Note: the PDK is modified. The flow below ran on IHP SG13G2 with a modified .lib file, in which the cells' delays, pin capacitances and power were randomly rescaled. The results are therefore not those of the original IHP SG13G2. The other PDK files (.lef, .gds, wire RC) are unchanged.

===== src/rtl/ext_tgt_pkg.sv =====
// Shared types and constants for the HPS external-bus target controller.
// Build option EXT_TGT_TIMEOUT_EN (used by the top) enables the forward timeout.
package ext_tgt_pkg;

    typedef enum logic [1:0] {
        ST_IDLE  = 2'd0,
        ST_FWD   = 2'd1,
        ST_LOCAL = 2'd2,
        ST_ACK   = 2'd3
    } state_e;

    localparam logic [1:0]  LOCAL_WIN    = 2'd3;

    localparam logic [3:0]  REG_STATUS   = 4'd0;
    localparam logic [3:0]  REG_MASK     = 4'd1;
    localparam logic [3:0]  REG_TMO_CNT  = 4'd2;

    localparam int          STAT_TMO_BIT = 8;
    localparam int          STAT_DEC_BIT = 9;

    localparam logic [63:0] TMO_DATA     = 64'hDEAD_BEEF_DEAD_BEEF;

    function automatic logic [7:0] sat_inc8(input logic [7:0] v);
        return (v == 8'hFF) ? v : v + 8'd1;
    endfunction

endpackage


===== src/rtl/ext_tgt_irq_ctrl.sv =====
// Interrupt pending/mask registers, status sticky bits and the registered irq.
// A set arriving in the same cycle as its write-1-to-clear wins.
module ext_tgt_irq_ctrl
    import ext_tgt_pkg::*;
#(
    parameter int NUM_TGT = 3
) (
    input  logic               clk_i,
    input  logic               rst_i,
    input  logic [NUM_TGT-1:0] tgt_irq_i,
    input  logic [NUM_TGT-1:0] pend_clr_i,
    input  logic               tmo_set_i,
    input  logic               tmo_clr_i,
    input  logic               dec_set_i,
    input  logic               dec_clr_i,
    input  logic               mask_we_i,
    input  logic [NUM_TGT-1:0] mask_wdata_i,
    output logic [NUM_TGT-1:0] pend_o,
    output logic [NUM_TGT-1:0] mask_o,
    output logic               tmo_o,
    output logic               dec_o,
    output logic               irq_o
);

    logic [NUM_TGT-1:0] pend_q, pend_d;
    logic [NUM_TGT-1:0] mask_q, mask_d;
    logic               tmo_q, tmo_d;
    logic               dec_q, dec_d;
    logic               irq_q, irq_d;

    always_comb begin
        pend_d = (pend_q & ~pend_clr_i) | tgt_irq_i;
        tmo_d  = (tmo_q & ~tmo_clr_i) | tmo_set_i;
        dec_d  = (dec_q & ~dec_clr_i) | dec_set_i;
        mask_d = mask_we_i ? mask_wdata_i : mask_q;
        irq_d  = |(pend_q & mask_q);
    end

    always_ff @(posedge clk_i or posedge rst_i) begin
        if (rst_i) begin
            pend_q <= '0;
            mask_q <= '0;
            tmo_q  <= 1'b0;
            dec_q  <= 1'b0;
            irq_q  <= 1'b0;
        end else begin
            pend_q <= pend_d;
            mask_q <= mask_d;
            tmo_q  <= tmo_d;
            dec_q  <= dec_d;
            irq_q  <= irq_d;
        end
    end

    assign pend_o = pend_q;
    assign mask_o = mask_q;
    assign tmo_o  = tmo_q;
    assign dec_o  = dec_q;
    assign irq_o  = irq_q;

endmodule


===== src/rtl/ext_bus_target_ctrl.sv =====
// Bridge-side slave: decodes bus cycles to target windows or local registers.
// Define EXT_TGT_TIMEOUT_EN to force an error response after TIMEOUT_CYC FWD cycles.
//   state | meaning
//   IDLE  | waiting for bus_enable, request fields latched on accept
//   FWD   | target selected, waiting for its ack (or timeout)
//   LOCAL | one-cycle access to the window-3 registers
//   ACK   | acknowledge pulse with registered read_data
module ext_bus_target_ctrl
    import ext_tgt_pkg::*;
#(
    parameter int NUM_TGT     = 3,
    parameter int TIMEOUT_CYC = 255
) (
    input  logic                  clk_clk,
    input  logic                  reset_reset,
    input  logic                  bus_enable,
    input  logic [5:0]            address,
    input  logic [7:0]            byte_enable,
    input  logic                  rw,
    input  logic [63:0]           write_data,
    output logic [63:0]           read_data,
    output logic                  acknowledge,
    output logic                  irq,
    output logic [NUM_TGT-1:0]    tgt_sel,
    output logic [3:0]            tgt_addr,
    output logic [7:0]            tgt_be,
    output logic                  tgt_rw,
    output logic [63:0]           tgt_wdata,
    input  logic [64*NUM_TGT-1:0] tgt_rdata,
    input  logic [NUM_TGT-1:0]    tgt_ack,
    input  logic [NUM_TGT-1:0]    tgt_irq
);

    localparam int TMR_W = (TIMEOUT_CYC > 1) ? $clog2(TIMEOUT_CYC) : 1;
    localparam logic [TMR_W-1:0] TMR_LOAD = TMR_W'(TIMEOUT_CYC - 1);
`ifdef EXT_TGT_TIMEOUT_EN
    localparam bit TMO_EN = 1'b1;
`else
    localparam bit TMO_EN = 1'b0;
`endif

    state_e             state_q, state_d;
    logic [5:0]         addr_q, addr_d;
    logic [7:0]         be_q, be_d;
    logic               rw_q, rw_d;
    logic [63:0]        wdata_q, wdata_d;
    logic [63:0]        rdata_q, rdata_d;
    logic [TMR_W-1:0]   tmr_q, tmr_d;
    logic [7:0]         tmo_cnt_q, tmo_cnt_d;

    logic [NUM_TGT-1:0] sel_oh;
    logic [63:0]        fwd_rdata;
    logic               sel_ack;
    logic               tmo_fire;
    logic               tmo_set, dec_set;
    logic [63:0]        local_rdata;
    logic               status_we, mask_we;
    logic [NUM_TGT-1:0] pend_clr;
    logic [NUM_TGT-1:0] pend, mask;
    logic               tmo_st, dec_st;

    always_comb begin
        sel_oh    = '0;
        fwd_rdata = '0;
        for (int i = 0; i < NUM_TGT; i++) begin
            sel_oh[i] = (addr_q[5:4] == 2'(i));
            if (sel_oh[i]) fwd_rdata = tgt_rdata[i*64 +: 64];
        end
    end

    assign sel_ack  = |(tgt_ack & sel_oh);
    assign tmo_fire = TMO_EN && (tmr_q == '0);

    // Local register side effects happen only in the single LOCAL cycle.
    assign status_we = (state_q == ST_LOCAL) && !rw_q && (addr_q[3:0] == REG_STATUS);
    assign mask_we   = (state_q == ST_LOCAL) && !rw_q && (addr_q[3:0] == REG_MASK) && be_q[0];
    assign pend_clr  = (status_we && be_q[0]) ? wdata_q[NUM_TGT-1:0] : '0;

    always_comb begin
        local_rdata = '0;
        case (addr_q[3:0])
            REG_STATUS: begin
                local_rdata[NUM_TGT-1:0]   = pend;
                local_rdata[STAT_TMO_BIT] = tmo_st;
                local_rdata[STAT_DEC_BIT] = dec_st;
            end
            REG_MASK:    local_rdata[NUM_TGT-1:0] = mask;
            REG_TMO_CNT: local_rdata[7:0]         = tmo_cnt_q;
            default:     local_rdata = '0;
        endcase
    end

    always_comb begin
        state_d   = state_q;
        addr_d    = addr_q;
        be_d      = be_q;
        rw_d      = rw_q;
        wdata_d   = wdata_q;
        rdata_d   = rdata_q;
        tmr_d     = tmr_q;
        tmo_cnt_d = tmo_cnt_q;
        tmo_set   = 1'b0;
        dec_set   = 1'b0;
        case (state_q)
            ST_IDLE: begin
                if (bus_enable) begin
                    addr_d  = address;
                    be_d    = byte_enable;
                    rw_d    = rw;
                    wdata_d = write_data;
                    if (address[5:4] == LOCAL_WIN) begin
                        state_d = ST_LOCAL;
                    end else if (int'(address[5:4]) < NUM_TGT) begin
                        state_d = ST_FWD;
                        tmr_d   = TMR_LOAD;
                    end else begin
                        state_d = ST_ACK;
                        rdata_d = '0;
                        dec_set = 1'b1;
                    end
                end
            end
            ST_FWD: begin
                if (sel_ack) begin
                    rdata_d = rw_q ? fwd_rdata : '0;
                    state_d = ST_ACK;
                end else if (tmo_fire) begin
                    rdata_d   = TMO_DATA;
                    tmo_set   = 1'b1;
                    tmo_cnt_d = sat_inc8(tmo_cnt_q);
                    state_d   = ST_ACK;
                end else begin
                    tmr_d = tmr_q - TMR_W'(1);
                end
            end
            ST_LOCAL: begin
                rdata_d = rw_q ? local_rdata : '0;
                state_d = ST_ACK;
            end
            ST_ACK:  state_d = ST_IDLE;
            default: state_d = ST_IDLE;
        endcase
    end

    always_ff @(posedge clk_clk or posedge reset_reset) begin
        if (reset_reset) begin
            state_q   <= ST_IDLE;
            addr_q    <= '0;
            be_q      <= '0;
            rw_q      <= 1'b0;
            wdata_q   <= '0;
            rdata_q   <= '0;
            tmr_q     <= '0;
            tmo_cnt_q <= '0;
        end else begin
            state_q   <= state_d;
            addr_q    <= addr_d;
            be_q      <= be_d;
            rw_q      <= rw_d;
            wdata_q   <= wdata_d;
            rdata_q   <= rdata_d;
            tmr_q     <= tmr_d;
            tmo_cnt_q <= tmo_cnt_d;
        end
    end

    ext_tgt_irq_ctrl #(
        .NUM_TGT (NUM_TGT)
    ) u_irq (
        .clk_i        (clk_clk),
        .rst_i        (reset_reset),
        .tgt_irq_i    (tgt_irq),
        .pend_clr_i   (pend_clr),
        .tmo_set_i    (tmo_set),
        .tmo_clr_i    (status_we && be_q[1] && wdata_q[STAT_TMO_BIT]),
        .dec_set_i    (dec_set),
        .dec_clr_i    (status_we && be_q[1] && wdata_q[STAT_DEC_BIT]),
        .mask_we_i    (mask_we),
        .mask_wdata_i (wdata_q[NUM_TGT-1:0]),
        .pend_o       (pend),
        .mask_o       (mask),
        .tmo_o        (tmo_st),
        .dec_o        (dec_st),
        .irq_o        (irq)
    );

    assign read_data   = rdata_q;
    assign acknowledge = (state_q == ST_ACK);
    assign tgt_sel     = (state_q == ST_FWD) ? sel_oh : '0;
    assign tgt_addr    = addr_q[3:0];
    assign tgt_be      = be_q;
    assign tgt_rw      = rw_q;
    assign tgt_wdata   = wdata_q;

endmodule

===== config.mk =====
export PLATFORM = ihp-sg13g2
export DESIGN_NAME = ext_bus_target_ctrl
export DESIGN_NICKNAME = d
export VERILOG_FILES = /design/src/rtl/ext_tgt_pkg.sv /design/src/rtl/ext_tgt_irq_ctrl.sv /design/src/rtl/ext_bus_target_ctrl.sv
export SDC_FILE = /design/constraint.sdc
export NUM_CORES = 1
export LEC_CHECK = 0
export ABC_AREA = 1
export BUFFER_PORTS_ARGS = -buffer_cell sg13g2_buf_2
export CORE_ASPECT_RATIO = 0.9
export CORE_MARGIN = 24
export CORE_UTILIZATION = 52
export DETAILED_ROUTE_END_ITERATION = 8
export LIB_FILES = /design/modified/sg13g2_stdcell_typ_1p20V_25C.lib
export PLACE_DENSITY = 0.88
export SYNTH_ARGS = -nofsm -noshare
export SYNTH_HDL_FRONTEND = slang
export SYNTH_HIERARCHICAL = 1
export SYNTH_SLANG_ARGS = --single-unit

===== constraint.sdc =====
create_clock -name clk_clk -period 7.2 [get_ports clk_clk]
set_input_delay 1.08 -clock clk_clk [delete_from_list [all_inputs] [get_ports clk_clk]]
set_output_delay 1.08 -clock clk_clk [all_outputs]
set_load 0.05 [all_outputs]

===== ihp-sg13g2_excerpts/config.mk =====
# From ihp-sg13g2/config.mk (excerpt)
# The design's config.mk overrides what is set with ?=.
export DONT_USE_CELLS += \
sg13g2_lgcp_1 \
sg13g2_sighold \
sg13g2_slgcp_1 \
sg13g2_dfrbp_2
export CORE_MARGIN ?= 17.5
export PLACE_DENSITY ?= 0.65
export MIN_ROUTING_LAYER    ?= Metal2
export MAX_ROUTING_LAYER    ?= Metal5

===== ihp-sg13g2_excerpts/tech.lef =====
# From ihp-sg13g2/lef/sg13g2_tech.lef (excerpt)
LAYER Metal1
  TYPE ROUTING ;
  DIRECTION HORIZONTAL ;
  PITCH 0.42 ;
  WIDTH 0.16 ;
END Metal1
LAYER Metal2
  TYPE ROUTING ;
  DIRECTION VERTICAL ;
  PITCH 0.48 ;
  WIDTH 0.20 ;
END Metal2
LAYER Metal3
  TYPE ROUTING ;
  DIRECTION HORIZONTAL ;
  PITCH 0.42 ;
  WIDTH 0.20 ;
END Metal3
LAYER Metal4
  TYPE ROUTING ;
  DIRECTION VERTICAL ;
  PITCH 0.48 ;
  WIDTH 0.20 ;
END Metal4
LAYER Metal5
  TYPE ROUTING ;
  DIRECTION HORIZONTAL ;
  PITCH 0.42 ;
  WIDTH 0.20 ;
END Metal5
# From ihp-sg13g2/lef/sg13g2_stdcell.lef (excerpt)
SITE CoreSite
  CLASS CORE ;
  SIZE 0.48 BY 3.78 ;
END CoreSite

===== ihp-sg13g2_excerpts/setRC.tcl =====
# From ihp-sg13g2/setRC.tcl (excerpt)
# Resistance in kohm and capacitance in pF, per um of wire. Final timing uses extracted values instead.
set_layer_rc -layer Metal2 -resistance 2.53519E-03 -capacitance 1.69121E-04
set_layer_rc -layer Metal3 -resistance 1.54329E-03 -capacitance 1.82832E-04
set_layer_rc -layer Metal4 -resistance 6.31424E-04 -capacitance 1.66454E-04
set_layer_rc -layer Metal5 -resistance 6.84051E-04 -capacitance 8.57431E-05
set_wire_rc -signal -resistance 2.07259E-03 -capacitance 1.73072E-04
set_wire_rc -clock -resistance 2.48603E-03 -capacitance 1.44812E-04

===== ihp-sg13g2_excerpts/modified/cells.lib =====
/* modified .lib (not the original values) */
/* An excerpt, not the whole library; the values are the modified ones that the flow read. It holds,
   for a selection of cell families, the type with the most instances after synthesis of run 1. Some
   cells of the worst setup path after layout of run 1 are included. Some of that path's arcs have
   their delay table, with only the index points near the path's slews and loads. Further tables are
   examples, with their first few index points only. Other cells, attributes and tables are omitted.
   */
/* /design/modified/sg13g2_stdcell_typ_1p20V_25C.lib (modified) */
library (sg13g2_stdcell_typ_1p20V_25C) {
  delay_model : table_lookup;
  capacitive_load_unit (1,pf);
  leakage_power_unit : "1pW";
  time_unit : "1ns";
  voltage_unit : "1V";
  nom_voltage : 1.2;
  power_lut_template (POWER_7x7ds1) {
    variable_1 : input_transition_time;
    variable_2 : total_output_net_capacitance;
  }
  lu_table_template (TIMING_DELAY_7x7ds1) {
    variable_1 : input_net_transition;
    variable_2 : total_output_net_capacitance;
  }
  power_lut_template (passive_POWER_7x1ds1) {
    variable_1 : input_transition_time;
  }
  cell (sg13g2_a21oi_1) {
    area : 9.072;
    cell_leakage_power : 156.833;
    pin (Y) {
      direction : "output";
      function : "!((A1*A2)+B1)";
      max_capacitance : 0.3;
      timing () {
        related_pin : "A1";
        timing_sense : negative_unate;
        timing_type : combinational;
        cell_rise (TIMING_DELAY_7x7ds1) {
          index_1 ("0.0186, 0.0966, 0.174");
          index_2 ("0.001, 0.0234, 0.039");
          values ( \
            "0.0605142, 0.230527, 0.346669", \
            "0.0937157, 0.272399, 0.389089", \
            "0.11189, 0.307603, 0.425777" \
          );
        }
      }
    }
    pin (A1) {
      direction : "input";
      capacitance : 0.00409893;
    }
    pin (A2) {
      direction : "input";
      capacitance : 0.00414731;
    }
    pin (B1) {
      direction : "input";
      capacitance : 0.00391447;
    }
  }
  cell (sg13g2_buf_1) {
    area : 7.2576;
    pin (X) {
      direction : "output";
      function : "A";
      max_capacitance : 0.3;
      timing () {
        related_pin : "A";
        timing_sense : positive_unate;
        timing_type : combinational;
        cell_rise (TIMING_DELAY_7x7ds1) {
          index_1 ("0.0966, 0.174, 0.3294");
          index_2 ("0.0234, 0.039");
          values ( \
            "0.205935, 0.266167", \
            "0.235675, 0.295793", \
            "0.279732, 0.339737" \
          );
        }
      }
    }
    pin (A) {
      direction : "input";
      capacitance : 0.00303294;
    }
  }
  cell (sg13g2_buf_2) {
    area : 9.072;
    cell_leakage_power : 179.73;
    pin (X) {
      direction : "output";
      function : "A";
      max_capacitance : 0.6;
      timing () {
        related_pin : "A";
        timing_sense : positive_unate;
        timing_type : combinational;
        cell_fall (TIMING_DELAY_7x7ds1) {
          index_1 ("0.0966, 0.174");
          index_2 ("0.001, 0.0468, 0.078, 0.1296");
          values ( \
            "0.134314, 0.221006, 0.269613, 0.348886", \
            "0.167231, 0.256552, 0.305371, 0.384629" \
          );
        }
      }
    }
    pin (A) {
      direction : "input";
      capacitance : 0.00350981;
    }
  }
  cell (sg13g2_dfrbpq_1) {
    area : 48.9888;
    cell_leakage_power : 510.516;
    pin (Q) {
      direction : "output";
      function : "IQ";
      max_capacitance : 0.3;
      timing () {
        related_pin : "CLK";
        timing_sense : non_unate;
        timing_type : rising_edge;
        cell_rise (TIMING_DELAY_7x7ds1) {
          index_1 ("0.0186, 0.0966, 0.174");
          index_2 ("0.0234, 0.039");
          values ( \
            "0.407663, 0.487364", \
            "0.477852, 0.557767", \
            "0.52486, 0.604755" \
          );
        }
      }
    }
    pin (CLK) {
      direction : "input";
      capacitance : 0.00326822;
      internal_power () {
        rise_power (passive_POWER_7x1ds1) {
          index_1 ("0.0186, 0.0966");
          values ( \
            "0.0109363, 0.0105539" \
          );
        }
      }
    }
    pin (D) {
      direction : "input";
      capacitance : 0.00167515;
    }
    pin (RESET_B) {
      direction : "input";
      capacitance : 0.00600226;
    }
    ff (IQ,IQN) {
      clear : "RESET_B'";
      clocked_on : "CLK";
      next_state : "D";
    }
  }
  cell (sg13g2_inv_1) {
    area : 5.4432;
    cell_leakage_power : 55.4428;
    pin (Y) {
      direction : "output";
      function : "!(A)";
      max_capacitance : 0.3;
      timing () {
        related_pin : "A";
        timing_sense : negative_unate;
        timing_type : combinational;
        cell_rise (TIMING_DELAY_7x7ds1) {
          index_1 ("0.0966, 0.174");
          index_2 ("0.0648, 0.108, 0.18");
          values ( \
            "0.282983, 0.4216, 0.653716", \
            "0.331705, 0.470792, 0.701706" \
          );
        }
      }
    }
    pin (A) {
      direction : "input";
      capacitance : 0.00312552;
    }
  }
  cell (sg13g2_mux2_1) {
    area : 18.144;
    cell_leakage_power : 394.142;
    pin (X) {
      direction : "output";
      function : "(!S*A0)+(S*A1)";
      max_capacitance : 0.3;
      timing () {
        related_pin : "A0";
        timing_sense : positive_unate;
        timing_type : combinational;
        cell_rise (TIMING_DELAY_7x7ds1) {
          index_1 ("0.0186, 0.0966");
          index_2 ("0.001, 0.0234");
          values ( \
            "0.100314, 0.189982", \
            "0.145406, 0.235497" \
          );
        }
      }
      internal_power () {
        related_pin : "S";
        rise_power (POWER_7x7ds1) {
          index_1 ("0.0186, 0.0966");
          index_2 ("0.001, 0.0234");
          values ( \
            "0.0116183, 0.0121054", \
            "0.0115014, 0.0119638" \
          );
        }
      }
    }
    pin (A0) {
      direction : "input";
      capacitance : 0.00269713;
    }
    pin (A1) {
      direction : "input";
      capacitance : 0.00279807;
    }
    pin (S) {
      direction : "input";
      capacitance : 0.0048988;
    }
  }
  cell (sg13g2_nand2_1) {
    area : 7.2576;
    cell_leakage_power : 106.432;
    pin (Y) {
      direction : "output";
      function : "!(A*B)";
      max_capacitance : 0.3;
      timing () {
        related_pin : "A";
        timing_sense : negative_unate;
        timing_type : combinational;
        cell_rise (TIMING_DELAY_7x7ds1) {
          index_1 ("0.0186, 0.0966");
          index_2 ("0.001, 0.0234");
          values ( \
            "0.0283975, 0.108575", \
            "0.054632, 0.161891" \
          );
        }
      }
    }
    pin (A) {
      direction : "input";
      capacitance : 0.00334768;
    }
    pin (B) {
      direction : "input";
      capacitance : 0.00345462;
    }
  }
  cell (sg13g2_nor2_1) {
    area : 7.2576;
    pin (Y) {
      direction : "output";
      function : "!(A+B)";
      max_capacitance : 0.3;
      timing () {
        related_pin : "A";
        timing_sense : negative_unate;
        timing_type : combinational;
        cell_fall (TIMING_DELAY_7x7ds1) {
          index_1 ("0.3294, 0.6408");
          index_2 ("0.001, 0.0234");
          values ( \
            "0.101428, 0.248098", \
            "0.133293, 0.339982" \
          );
        }
      }
    }
    pin (A) {
      direction : "input";
      capacitance : 0.00443939;
    }
    pin (B) {
      direction : "input";
      capacitance : 0.00426183;
    }
  }
  cell (sg13g2_nor2_2) {
    area : 10.8864;
    pin (Y) {
      direction : "output";
      function : "!(A+B)";
      max_capacitance : 0.3;
      timing () {
        related_pin : "B";
        timing_sense : negative_unate;
        timing_type : combinational;
        cell_fall (TIMING_DELAY_7x7ds1) {
          index_1 ("0.174, 0.3294");
          index_2 ("0.001, 0.0234, 0.039");
          values ( \
            "0.0568407, 0.132051, 0.16556", \
            "0.0708763, 0.175914, 0.220598" \
          );
        }
      }
    }
    pin (A) {
      direction : "input";
      capacitance : 0.00847285;
    }
    pin (B) {
      direction : "input";
      capacitance : 0.00818231;
    }
  }
  cell (sg13g2_nor2b_1) {
    area : 9.072;
    cell_leakage_power : 130.258;
    pin (Y) {
      direction : "output";
      function : "!(A+!B_N)";
      max_capacitance : 0.3;
      internal_power () {
        related_pin : "B_N";
        rise_power (POWER_7x7ds1) {
          index_1 ("0.0186, 0.0966");
          index_2 ("0.001, 0.0234");
          values ( \
            "0.00633047, 0.00657314", \
            "0.00618592, 0.00649654" \
          );
        }
      }
    }
    pin (A) {
      direction : "input";
      capacitance : 0.00426828;
    }
    pin (B_N) {
      direction : "input";
      capacitance : 0.00330826;
    }
  }
  cell (sg13g2_o21ai_1) {
    area : 9.072;
    cell_leakage_power : 100.046;
    pin (Y) {
      direction : "output";
      function : "!((A1+A2)*B1)";
      max_capacitance : 0.3;
      timing () {
        related_pin : "A1";
        timing_sense : negative_unate;
        timing_type : combinational;
        cell_rise (TIMING_DELAY_7x7ds1) {
          index_1 ("0.0186, 0.0966");
          index_2 ("0.001, 0.0234");
          values ( \
            "0.0862255, 0.288479", \
            "0.122999, 0.330281" \
          );
        }
      }
    }
    pin (A1) {
      direction : "input";
      capacitance : 0.00492246;
    }
    pin (A2) {
      direction : "input";
      capacitance : 0.00487728;
    }
    pin (B1) {
      direction : "input";
      capacitance : 0.00468606;
    }
  }
  cell (sg13g2_tielo) {
    area : 7.2576;
    cell_leakage_power : 66.5252;
    pin (L_LO) {
      direction : "output";
      function : "0";
    }
  }
}

Results with the modified .lib:
Use of the excerpt's cells after synthesis of run 1
{ "synth_cells_by_type": {"columns": ["cell", "n", "area_um2"], "rows": [
  ["nand2_1", 176, 1277.3],
  ["nor2b_1", 175, 1587.6],
  ["dfrbpq_1", 154, 7544.3],
  ["mux2_1", 72, 1306.4],
  ["buf_2", 25, 226.8],
  ["nor2_1", 23, 166.9],
  ["inv_1", 19, 103.4],
  ["buf_1", 11, 79.8],
  ["a21oi_1", 10, 90.7],
  ["o21ai_1", 7, 63.5],
  ["nor2_2", 3, 32.7],
  ["tielo", 1, 7.3],
  ["types not in the excerpt (11)", 176, 2028.5],
  ["total", 852, 14515.2]
]} }

Worst setup path after layout of run 1, arc by arc
Extracted parasitics: loads include the wires, and delays are computed at the effective capacitance, not at the whole load.
{ "layout_path_start": {"path_type": "register to output", "launch_clock_arrival_ns": 0.6044} }
{ "layout_arcs": {"columns": ["cell", "arc", "edge_in_out", "input_wire_delay_ns", "input_slew_ns", "fanout", "load_pF", "cell_delay_ns"], "rows": [
  ["dfrbpq_1", "CLK to Q", "rise to rise", 0.0000, 0.0367, 3, 0.0318, 0.4666],
  ["buf_1", "A to X", "rise to rise", 0.0008, 0.2477, 7, 0.0367, 0.3074],
  ["nor2_2", "B to Y", "rise to fall", 0.0005, 0.2146, 7, 0.0299, 0.1587],
  ["inv_1", "A to Y", "fall to rise", 0.0002, 0.1352, 8, 0.0843, 0.3684],
  ["nor2_1", "A to Y", "rise to fall", 0.0031, 0.4007, 1, 0.0049, 0.1365],
  ["buf_2", "A to X", "fall to fall", 0.0000, 0.0987, 1, 0.0558, 0.2352]
]} }
{ "layout_capture": {"arrival_ns": 2.2829, "t_required_ns": 6.1200, "slack_ns": 3.8371} }

Results with the modified .lib:
==> metrics, run 1 <==
DIE WIDTH=224 um; Max transition margin=between 80% and 90%; well tap count=0; Pleak=691 nW; Area after DPL=0.0183 mm2; worst-path cell with the longest stage delay=dfrbpq_1; pwr dens=260 mW/mm2; Max Cap Violations=0; Worst VDD drop=between 5 and 6 mV; RSZ-0062 raised after global routing=no; Iter 0 DRT Violations=459; post_cts resized=0; post-synthesis compound-gate area fraction=1.06%; clock transition at the registers of the reported paths=roughly 0.04 ns; antenna violations before repair=0; most frequent cell after synthesis=nand2_1; Finished Core Util=between 70% and 80%; Avg Synthesized Cell Area=17.0 um2; Final Max Slew Viols=0; count of different cell masters after synthesis=23; # H-tree levels=5; CP max stage delay=0.47 ns; Hold Crit Class=flip-flop to flip-flop; WHS=0.532 ns; via count=7683; total gr overflow=0; synthesis-to-layout area growth=37.1%; die area=around 0.046 mm2; CP required=6.12 ns; max-fanout violation count=1; cells along the critical path=buf_1, nor2_2, inv_1, nor2_1, buf_2; I/O pin total=426; Final ANT Viol Nets=0; data arrival time of the critical path=2.28 ns; Yosys top cell by area=dfrbpq_1; Total GRT Usage=12.3%; Worst Hold Depth=2; Synth top area share=52.0%; Hold Path Sink=read_data[13]; Worst setup SP type=flip-flop; fill count=1223; Setup Crit Path Kind=flip-flop to output pin; Skew-Pair Late Insertion Delay=0.61 ns; Hold Buf Count CTS=0; FF+latch count, synth=154; DRT Pass-1 Iters=5; fin area=0.0199 mm2; Final Non-Filler Cells=1369; hold_sp=read_data[13]; post-synthesis sequential area ratio=between 50% and 60%; # rows=41; share of layout cells above drive strength 1=35.9%; drt wl/cell=approximately 32 um; port bufs=approximately 430; placed instance count=1314; multiplexer share of the synthesized area=9.00%; Reg-to-Reg End=read_data[33]; simple-gate share of the synthesized area=approximately a third; Synth area leaders=dfrbpq_1 (52%), nor2b_1 (11%), mux2_1 (9.0%); Post-CTS Setup Bufs=0; Root Driver=buf_8; Setup-failing EPs final=0; synth cell count leaders=nand2_1 (176), nor2b_1 (175), dfrbpq_1 (154), mux2_1 (72), nor3_1 (56); largest net degree at the start of global routing=17; Core Footprint=0.0272 mm2; DR vias/cell=5.61; Worst setup EP type=output pin; fmax=297 MHz; FF-to-FF setup slack=3.85 ns; Final HPWL DP=36700 um; CP max FO=8; Syn Inst Count=852; failing checks=fanout limit; nets=about 1.6k; fin crit share=a little under half; maximum buffer depth of the clock tree=3; Num CTS Buffers=49; GPL Wtd Cong=0.623; reg2reg path depth=13; DIE HEIGHT=207 um; antenna cells=0; largest family of logic cells by synthesized area=simple AND/OR/NAND/NOR gates; XOR/XNOR Fraction of Synth Area=0%; Place WS=3.63 ns; Post-synth top flop=dfrbpq_1; Ys Warns=4; global-route wire length before repair=63000 um; Initial Utilization=53.3%; Hold Vio Cnt, Final=0; drt total wl=43700 um; DRC=0; minimum clock period=3.36 ns; Sink Count=154; final setup margin=3.84 ns; clk_skew=slightly above 0.01 ns; vias in the first global route=8005; worst slew pin tran=0.451 ns; Final TNS setup=0 ns; cell area after synthesis=0.0145 mm2; CTS tree=built; worst r2r src=addr_q[5]; total power=slightly above 5 mW; status=finished with violations
## state kept, by name, summed over array words and instances (netlist names)
signal	flops
u_irq/mask_o	3
u_irq/dec_o	1
tgt_rw	1
tgt_be	8
u_irq/pend_o	3
u_irq/irq_o	1
state_q	2
read_data	64
addr_q	6
tgt_wdata	64
u_irq/tmo_o	1
## critical path, delay by kind of cell, from the launching register on
family	cells	cell delay, ns
DFF	1	0.47
buffers and inverters	3	0.92
and+or+nand+nor	2	0.30
## power by group
part | internal, mW | switching, mW | total (mW)
clock network | 0.779 | 0.342 | 1.12
registers | 1.66 | 0.160 | 1.82
logic | 0.848 | 1.37 | 2.22
## routing by layer
metal	wire length, um	global-route usage, %
Metal2	25400	33.5
Metal3	17200	17.4
Metal4	1150	0.134
Metal5	0	0
## worst max path at each step
stage,startpoint,end,slack (ns),cells past startpoint
final,addr_q[5],tgt_sel[0],3.84,5
after CTS,addr_q[5],tgt_sel[0],3.82,5
after global routing,addr_q[5],read_data[33],3.54,13
after detailed placement,tgt_ack[2],read_data[29],3.63,12
after floorplan,reset_reset,addr_q[0],1.90,1
after global placement,tgt_ack[2],read_data[39],3.74,12
## layout by cell type (no fill, tap or decap), drive strengths merged
cell type / netlist / routed
a21oi: 10 / 10
dfrbpq: 154 / 154
nand3: 21 / 21
nor3: 56 / 56
mux2: 72 / 72
nand2b: 15 / 15
nand2: 180 / 180
nor2: 26 / 26
nand4: 1 / 1
inv: 22 / 22
buf: 56 / 572
nand3b: 55 / 55
o21ai: 7 / 7
nor2b: 176 / 176
tielo: 1 / 2
## cells by family (layout without fill, tap and decap cells)
group,Yosys count,in the layout
and+or+nand+nor,530,530
buffers and inverters,78,594
muxes,72,72
DFF,154,154
AOI/OAI and AO/OA,17,17
other,1,2
## area by class of cell
cell class / instances / area [um2] / area share (%)
Inverter: 22 / 132 / 0.666
Multi-Input combinational cell: 619 / 6130 / 30.8
Clock buffer: 55 / 1560 / 7.83
Sequential cell: 154 / 7540 / 37.9
Timing Repair Buffer: 517 / 4520 / 22.7
Tie cell: 2 / 14.5 / 0.0729
Power figures use the tool's default switching activity.
==> run 2: changes to the inputs <==
- CORE_UTILIZATION: 52 -> 44
- PLACE_DENSITY: 0.88 -> 0.79
- clock period: 7.2 -> 3 ns (I/O delays scaled with it)
Results with the modified .lib:
==> metrics, run 2 (synthesis gave the netlist of run 1 again) <==
Skew-Pair Late Insertion Delay=0.61 ns (about the same); DR vias/cell=5.41 (-3.5%); GPL Wtd Cong=0.629 (+1.0%); Finished Core Util=63.2% (-9.9 points); Worst setup EP type=flip-flop; Hold Buf Count CTS=0 (unchanged); Max Cap Violations=0 (unchanged); Sink Count=154 (unchanged); largest net degree at the start of global routing=17 (unchanged); data arrival time of the critical path=3.01 ns (+0.73 ns); nets=1666 (+1.3%); via count=7526 (-2.0%); fin area=0.0201 mm2 (+0.88%); minimum clock period=2.65 ns; Top Usage Layer GRT=Metal2; vias in the first global route=7965 (-0.50%); Max transition margin=82.8% (+0.76 points); global-route wire length before repair=63000 um (about the same); port bufs=425 (unchanged); status=finished with violations; # rows=44 (+7.3%); CP max FO=8 (unchanged); total gr overflow=0 (unchanged); total power=12.4 mW (+140%); Core Footprint=0.0318 mm2 (+17%); Final TNS setup=0 ns (unchanged); GR Layer Usage Metal4=0.315% (+0.18 points); fin crit share=88.2%; CTS tree=built; clock transition at the registers of the reported paths=0.04 ns (about the same); Iter 0 DRT Violations=335 (-27%); Final HPWL DP=37300 um (+1.6%); synthesis-to-layout area growth=38.3%; Initial Utilization=45.7% (-7.6 points); DIE HEIGHT=220 um (+6.7%); I/O pin total=426 (unchanged); Final Non-Filler Cells=1390 (+1.5%); pwr dens=619 mW/mm2 (+140%); Final Max Slew Viols=0 (unchanged); max-fanout violation count=1 (unchanged); clk_skew=0.00714 ns (-0.00294 ns); antenna violations before repair=0 (unchanged); Root Driver=buf_8; DRC=0 (unchanged); Post-CTS Setup Bufs=0 (unchanged); WHS=0.0743 ns (-0.457 ns); Metal2 GRT Util=28.3% (-5.3 points); Metal4 wire length=947 um (-18%); Num CTS Buffers=49 (unchanged); DRT Metal2 WL=25500 um (+0.49%); Area after DPL=0.0185 mm2 (+0.95%); well tap count=0 (unchanged); DIE WIDTH=239 um (+6.8%); fmax=~380 MHz; Worst setup SP type=flip-flop; Hold Vio Cnt, Final=0 (unchanged); Metal3 Wirelength=17900 um (+4.3%); antenna cells=0 (unchanged); commonest non-fill, non-tap cell in the layout=buf_2; maximum buffer depth of the clock tree=3 (unchanged); final setup margin=0.354 ns (-3.48 ns); die area=0.0528 mm2 (+14%); drt wl/cell=31.9 um (about the same); Place WS=0.353 ns (-3.28 ns); failing checks=fanout limit; Setup Crit Path Kind=flip-flop to flip-flop; Hold Crit Class=input port to flip-flop; Total GRT Usage=10.8% (-1.5 points); share of layout cells above drive strength 1=36.0% (+0.11 points); post_cts resized=0 (unchanged); placed instance count=1335 (+1.6%); # H-tree levels=5 (unchanged); Worst VDD drop=13.0 mV (+150%); DRT Pass-1 Iters=4 (-1); CP required=3.36 ns (-2.76 ns); GRT Metal3 Usage=15.9% (-1.4 points); most frequent cells in the layout=buf_2 (438), nand2_1 (176), nor2b_1 (175); Final ANT Viol Nets=0 (unchanged); worst slew pin tran=0.432 ns (-0.0189 ns); drt total wl=44400 um (+1.5%); RSZ-0062 raised after global routing=no; Setup-failing EPs final=0 (unchanged); Pleak=993 nW (+44%)
[run 2: per-layer routing]
metal,vias to the layer above,share of wire [%]
Metal1,3961,-
Metal2,3459,58
Metal3,106,40
Metal4,0,2.1
Metal5,-,0
[run 2: report_power, final]
group	switching, mW	total [mW]	internal [mW]
combinational	3.28	5.37	2.08
clock	0.832	2.70	1.87
sequential	0.369	4.36	3.99
total	4.48	12.4	7.94
[run 2: final timing paths]
| kind | from | to | slack (ns) | depth (start not counted) |
|---|---|---|---|---|
| setup / recovery | addr_q[5] | read_data[49] | 0.35 | 10 |
| hold reg to reg | read_data[36] | read_data[36] | 0.53 | 2 |
| hold / removal | tgt_irq[0] | u_irq/pend_o[0] | 0.07 | 2 |
| setup reg to reg | addr_q[5] | read_data[49] | 0.35 | 10 |
| min in group asynchronous | reset_reset | u_irq/pend_o[0] | 0.20 | 2 |
| max in group asynchronous | reset_reset | tgt_wdata[23] | 1.64 | 5 |
[run 2: cell type report]
cell class | instances | area [um2]
clock buffer | 55 | 1560
fill | 1637 | 11700
tie | 2 | 14.5
inverter | 22 | 134
multi-input combinational | 619 | 6130
sequential | 154 | 7540
timing repair buffer | 538 | 4700
[run 2: critical path, stage by stage, from the launching register on]
cell and delay, ns:
dfrbpq_1 0.48, buf_1 0.28, nand2_1 0.38, buf_2 0.33, buf_2 0.16, buf_1 0.22
buf_1 0.16, nor2b_1 0.08, nor3_1 0.08, nand3b_1 0.14, nand2_1 0.10
==> run 3: changes to the inputs <==
- RECOVER_POWER: unset -> 100
Results with the modified .lib:
==> metrics, run 3 (synthesis gave the netlist of run 1 again) <==
Logic pwr share=42.2% (-1.0 points); Final Non-Filler Cells=1390 (unchanged); FF-to-FF setup slack=0.33 ns (-0.02 ns); worst r2r src=addr_q[5]; global-route wire length before repair=63000 um (unchanged); CP max stage delay=0.47 ns (about the same); drt total wl=44100 um (-0.61%); Seq pwr share=35.6% (+0.5 points); GPL Wtd Cong=0.629 (unchanged); DRC=0 (unchanged); antenna violations before repair=0 (unchanged); CP max FO=6 (-2); die area=0.0528 mm2 (unchanged); worst-path cell with the longest stage delay=dfrbpq_1; largest net degree at the start of global routing=17 (unchanged); Worst setup SP type=flip-flop; drt wl/cell=31.8 um (-0.61%); well tap count=0 (unchanged); reg2reg path depth=10 (unchanged); Root Driver=buf_8; worst slew pin tran=0.453 ns (+0.0204 ns); Hold Crit Class=input port to flip-flop; failing checks=fanout limit; crit path from=addr_q[5]; Critical Path End=tgt_sel[2]; I/O pin total=426 (unchanged); Finished Core Util=62.3% (-0.90 points); Iter 0 DRT Violations=328 (-2.1%); status=finished with violations; clock transition at the registers of the reported paths=0.04 ns (about the same); Sw Pwr=4.45 mW (-0.74%); DRT Pass-1 Iters=4 (unchanged); WP buf/inv=2 (-3); Initial Utilization=45.7% (unchanged); share of layout cells above drive strength 1=24.9% (-11 points); Crit path top cell by count=buf_1; Max Cap Violations=0 (unchanged); max-fanout violation count=1 (unchanged); CTS tree=built; clk_skew=0.00611 ns (-0.00103 ns); Sink Count=154 (unchanged); Hold Buf Count CTS=0 (unchanged); # H-tree levels=5 (unchanged); DIE HEIGHT=220 um (unchanged); internal power=7.72 mW (-2.8%); via count=7538 (+0.16%); # rows=44 (unchanged); most frequent cells in the layout=buf_2 (288), buf_1 (255), nand2_1 (177); DR vias/cell=5.42 (+0.16%); Total GRT Usage=10.8% (unchanged); RSZ-0062 raised after global routing=no; power share of the clock group=22.2% (+0.5 points); minimum clock period=2.72 ns (+0.0710 ns); pwr dens=615 mW/mm2 (-0.62%); CP required=2.55 ns (-0.81 ns); Reg-to-Reg End=read_data[49]; fmax=368 MHz (-2.6%); DIE WIDTH=239 um (unchanged); cells along the critical path=buf_1, nand2_1, nor2_1, buf_1; Setup Crit Path Kind=flip-flop to output pin; CP top delay family=buffers and inverters; Worst setup EP type=output pin; Final HPWL DP=37300 um (unchanged); data arrival time of the critical path=2.27 ns (-0.74 ns); Core Footprint=0.0318 mm2 (unchanged); Final TNS setup=0 ns (unchanged); nets=1666 (unchanged); vias in the first global route=7965 (unchanged); commonest non-fill, non-tap cell in the layout=buf_2; placed instance count=1335 (unchanged); Post-CTS Setup Bufs=0 (unchanged); Num CTS Buffers=49 (unchanged); Hold Vio Cnt, Final=0 (unchanged); Final ANT Viol Nets=0 (unchanged); post_cts resized=0 (unchanged); Pleak=990 nW (-0.32%); Max transition margin=81.9% (-0.82 points); maximum buffer depth of the clock tree=3 (unchanged); antenna cells=0 (unchanged); synthesis-to-layout area growth=36.3%; Skew-Pair Late Insertion Delay=0.61 ns (about the same); switching fraction of total power=36.6% (+0.48 points); Critical Path Stages=4 (-6); Setup-failing EPs final=0 (unchanged); Final Max Slew Viols=0 (unchanged); fin crit share=90.6% (+2.4 points); total gr overflow=0 (unchanged); Worst VDD drop=12.8 mV (-1.5%); port bufs=425 (unchanged); total power=12.2 mW (-2.0%)
-- run 3: changes by cell type in the layout (fill, tap and decap cells not counted) --
cell	change
buf_1	+150
buf_2	-150
inv_1	+1
inv_2	-1
nand2_1	+1
nand2_2	-1
nor2_1	+2
nor2_2	-2
-- run 3: routing by layer --
layer | global-route usage (%) | routed length, um
Metal2 | 28.3 | 25200
Metal3 | 15.9 | 17900
Metal5 | 0 | 2
Metal4 | 0.315 | 1050
-- run 3: power by group through the flow --
| stage | registers (mW) | clock network, mW | logic, mW |
|---|---|---|---|
| 2_1_floorplan | 5.64 | 0 | 2.72 |
| 3_3_place_gp | 4.36 | 0 | 5.33 |
| 3_5_place_dp | 4.39 | 0 | 5.38 |
| 4_1_cts | 4.37 | 2.72 | 5.40 |
| 5_1_grt | 4.41 | 2.81 | 5.49 |
| 6_report | 4.34 | 2.70 | 5.14 |
-- run 3: worst min-delay path by stage --
stage                        startpoint               to  slack (ns)  cells after the start
after global routing         tgt_irq[0]  u_irq/pend_o[0]        0.04                      2
after global placement    read_data[26]    read_data[26]        0.50                      2
after floorplan             u_irq/dec_o      u_irq/dec_o        0.49                      2
final                        tgt_irq[0]  u_irq/pend_o[0]        0.08                      2
after CTS                    tgt_irq[0]  u_irq/pend_o[0]        0.05                      2
after detailed placement  read_data[42]    read_data[42]        0.51                      2
-- run 3: final cells by class --
cell class / instances / area, um2
fillers: 1715 / 12000
flip-flops and latches: 154 / 7540
multi-input cells: 619 / 6110
repair buffers: 538 / 4420
clock buffers: 55 / 1560
inverters: 22 / 132
tie cells: 2 / 14.5
-- run 3: metrics by stage --
| step | setup slack (ns) | cell area, um2 | hold WS (ns) |
|---|---|---|---|
| final | 0.283 | 19800 | 0.0757 |
| after global routing | 0.112 | 19800 | 0.0449 |
| after CTS | 0.298 | 20100 | 0.0517 |
| after detailed placement | 0.353 | 18500 | 0.509 |
| after global placement | 0.597 | 18500 | 0.504 |
| after floorplan | 0.203 | 14500 | 0.489 |
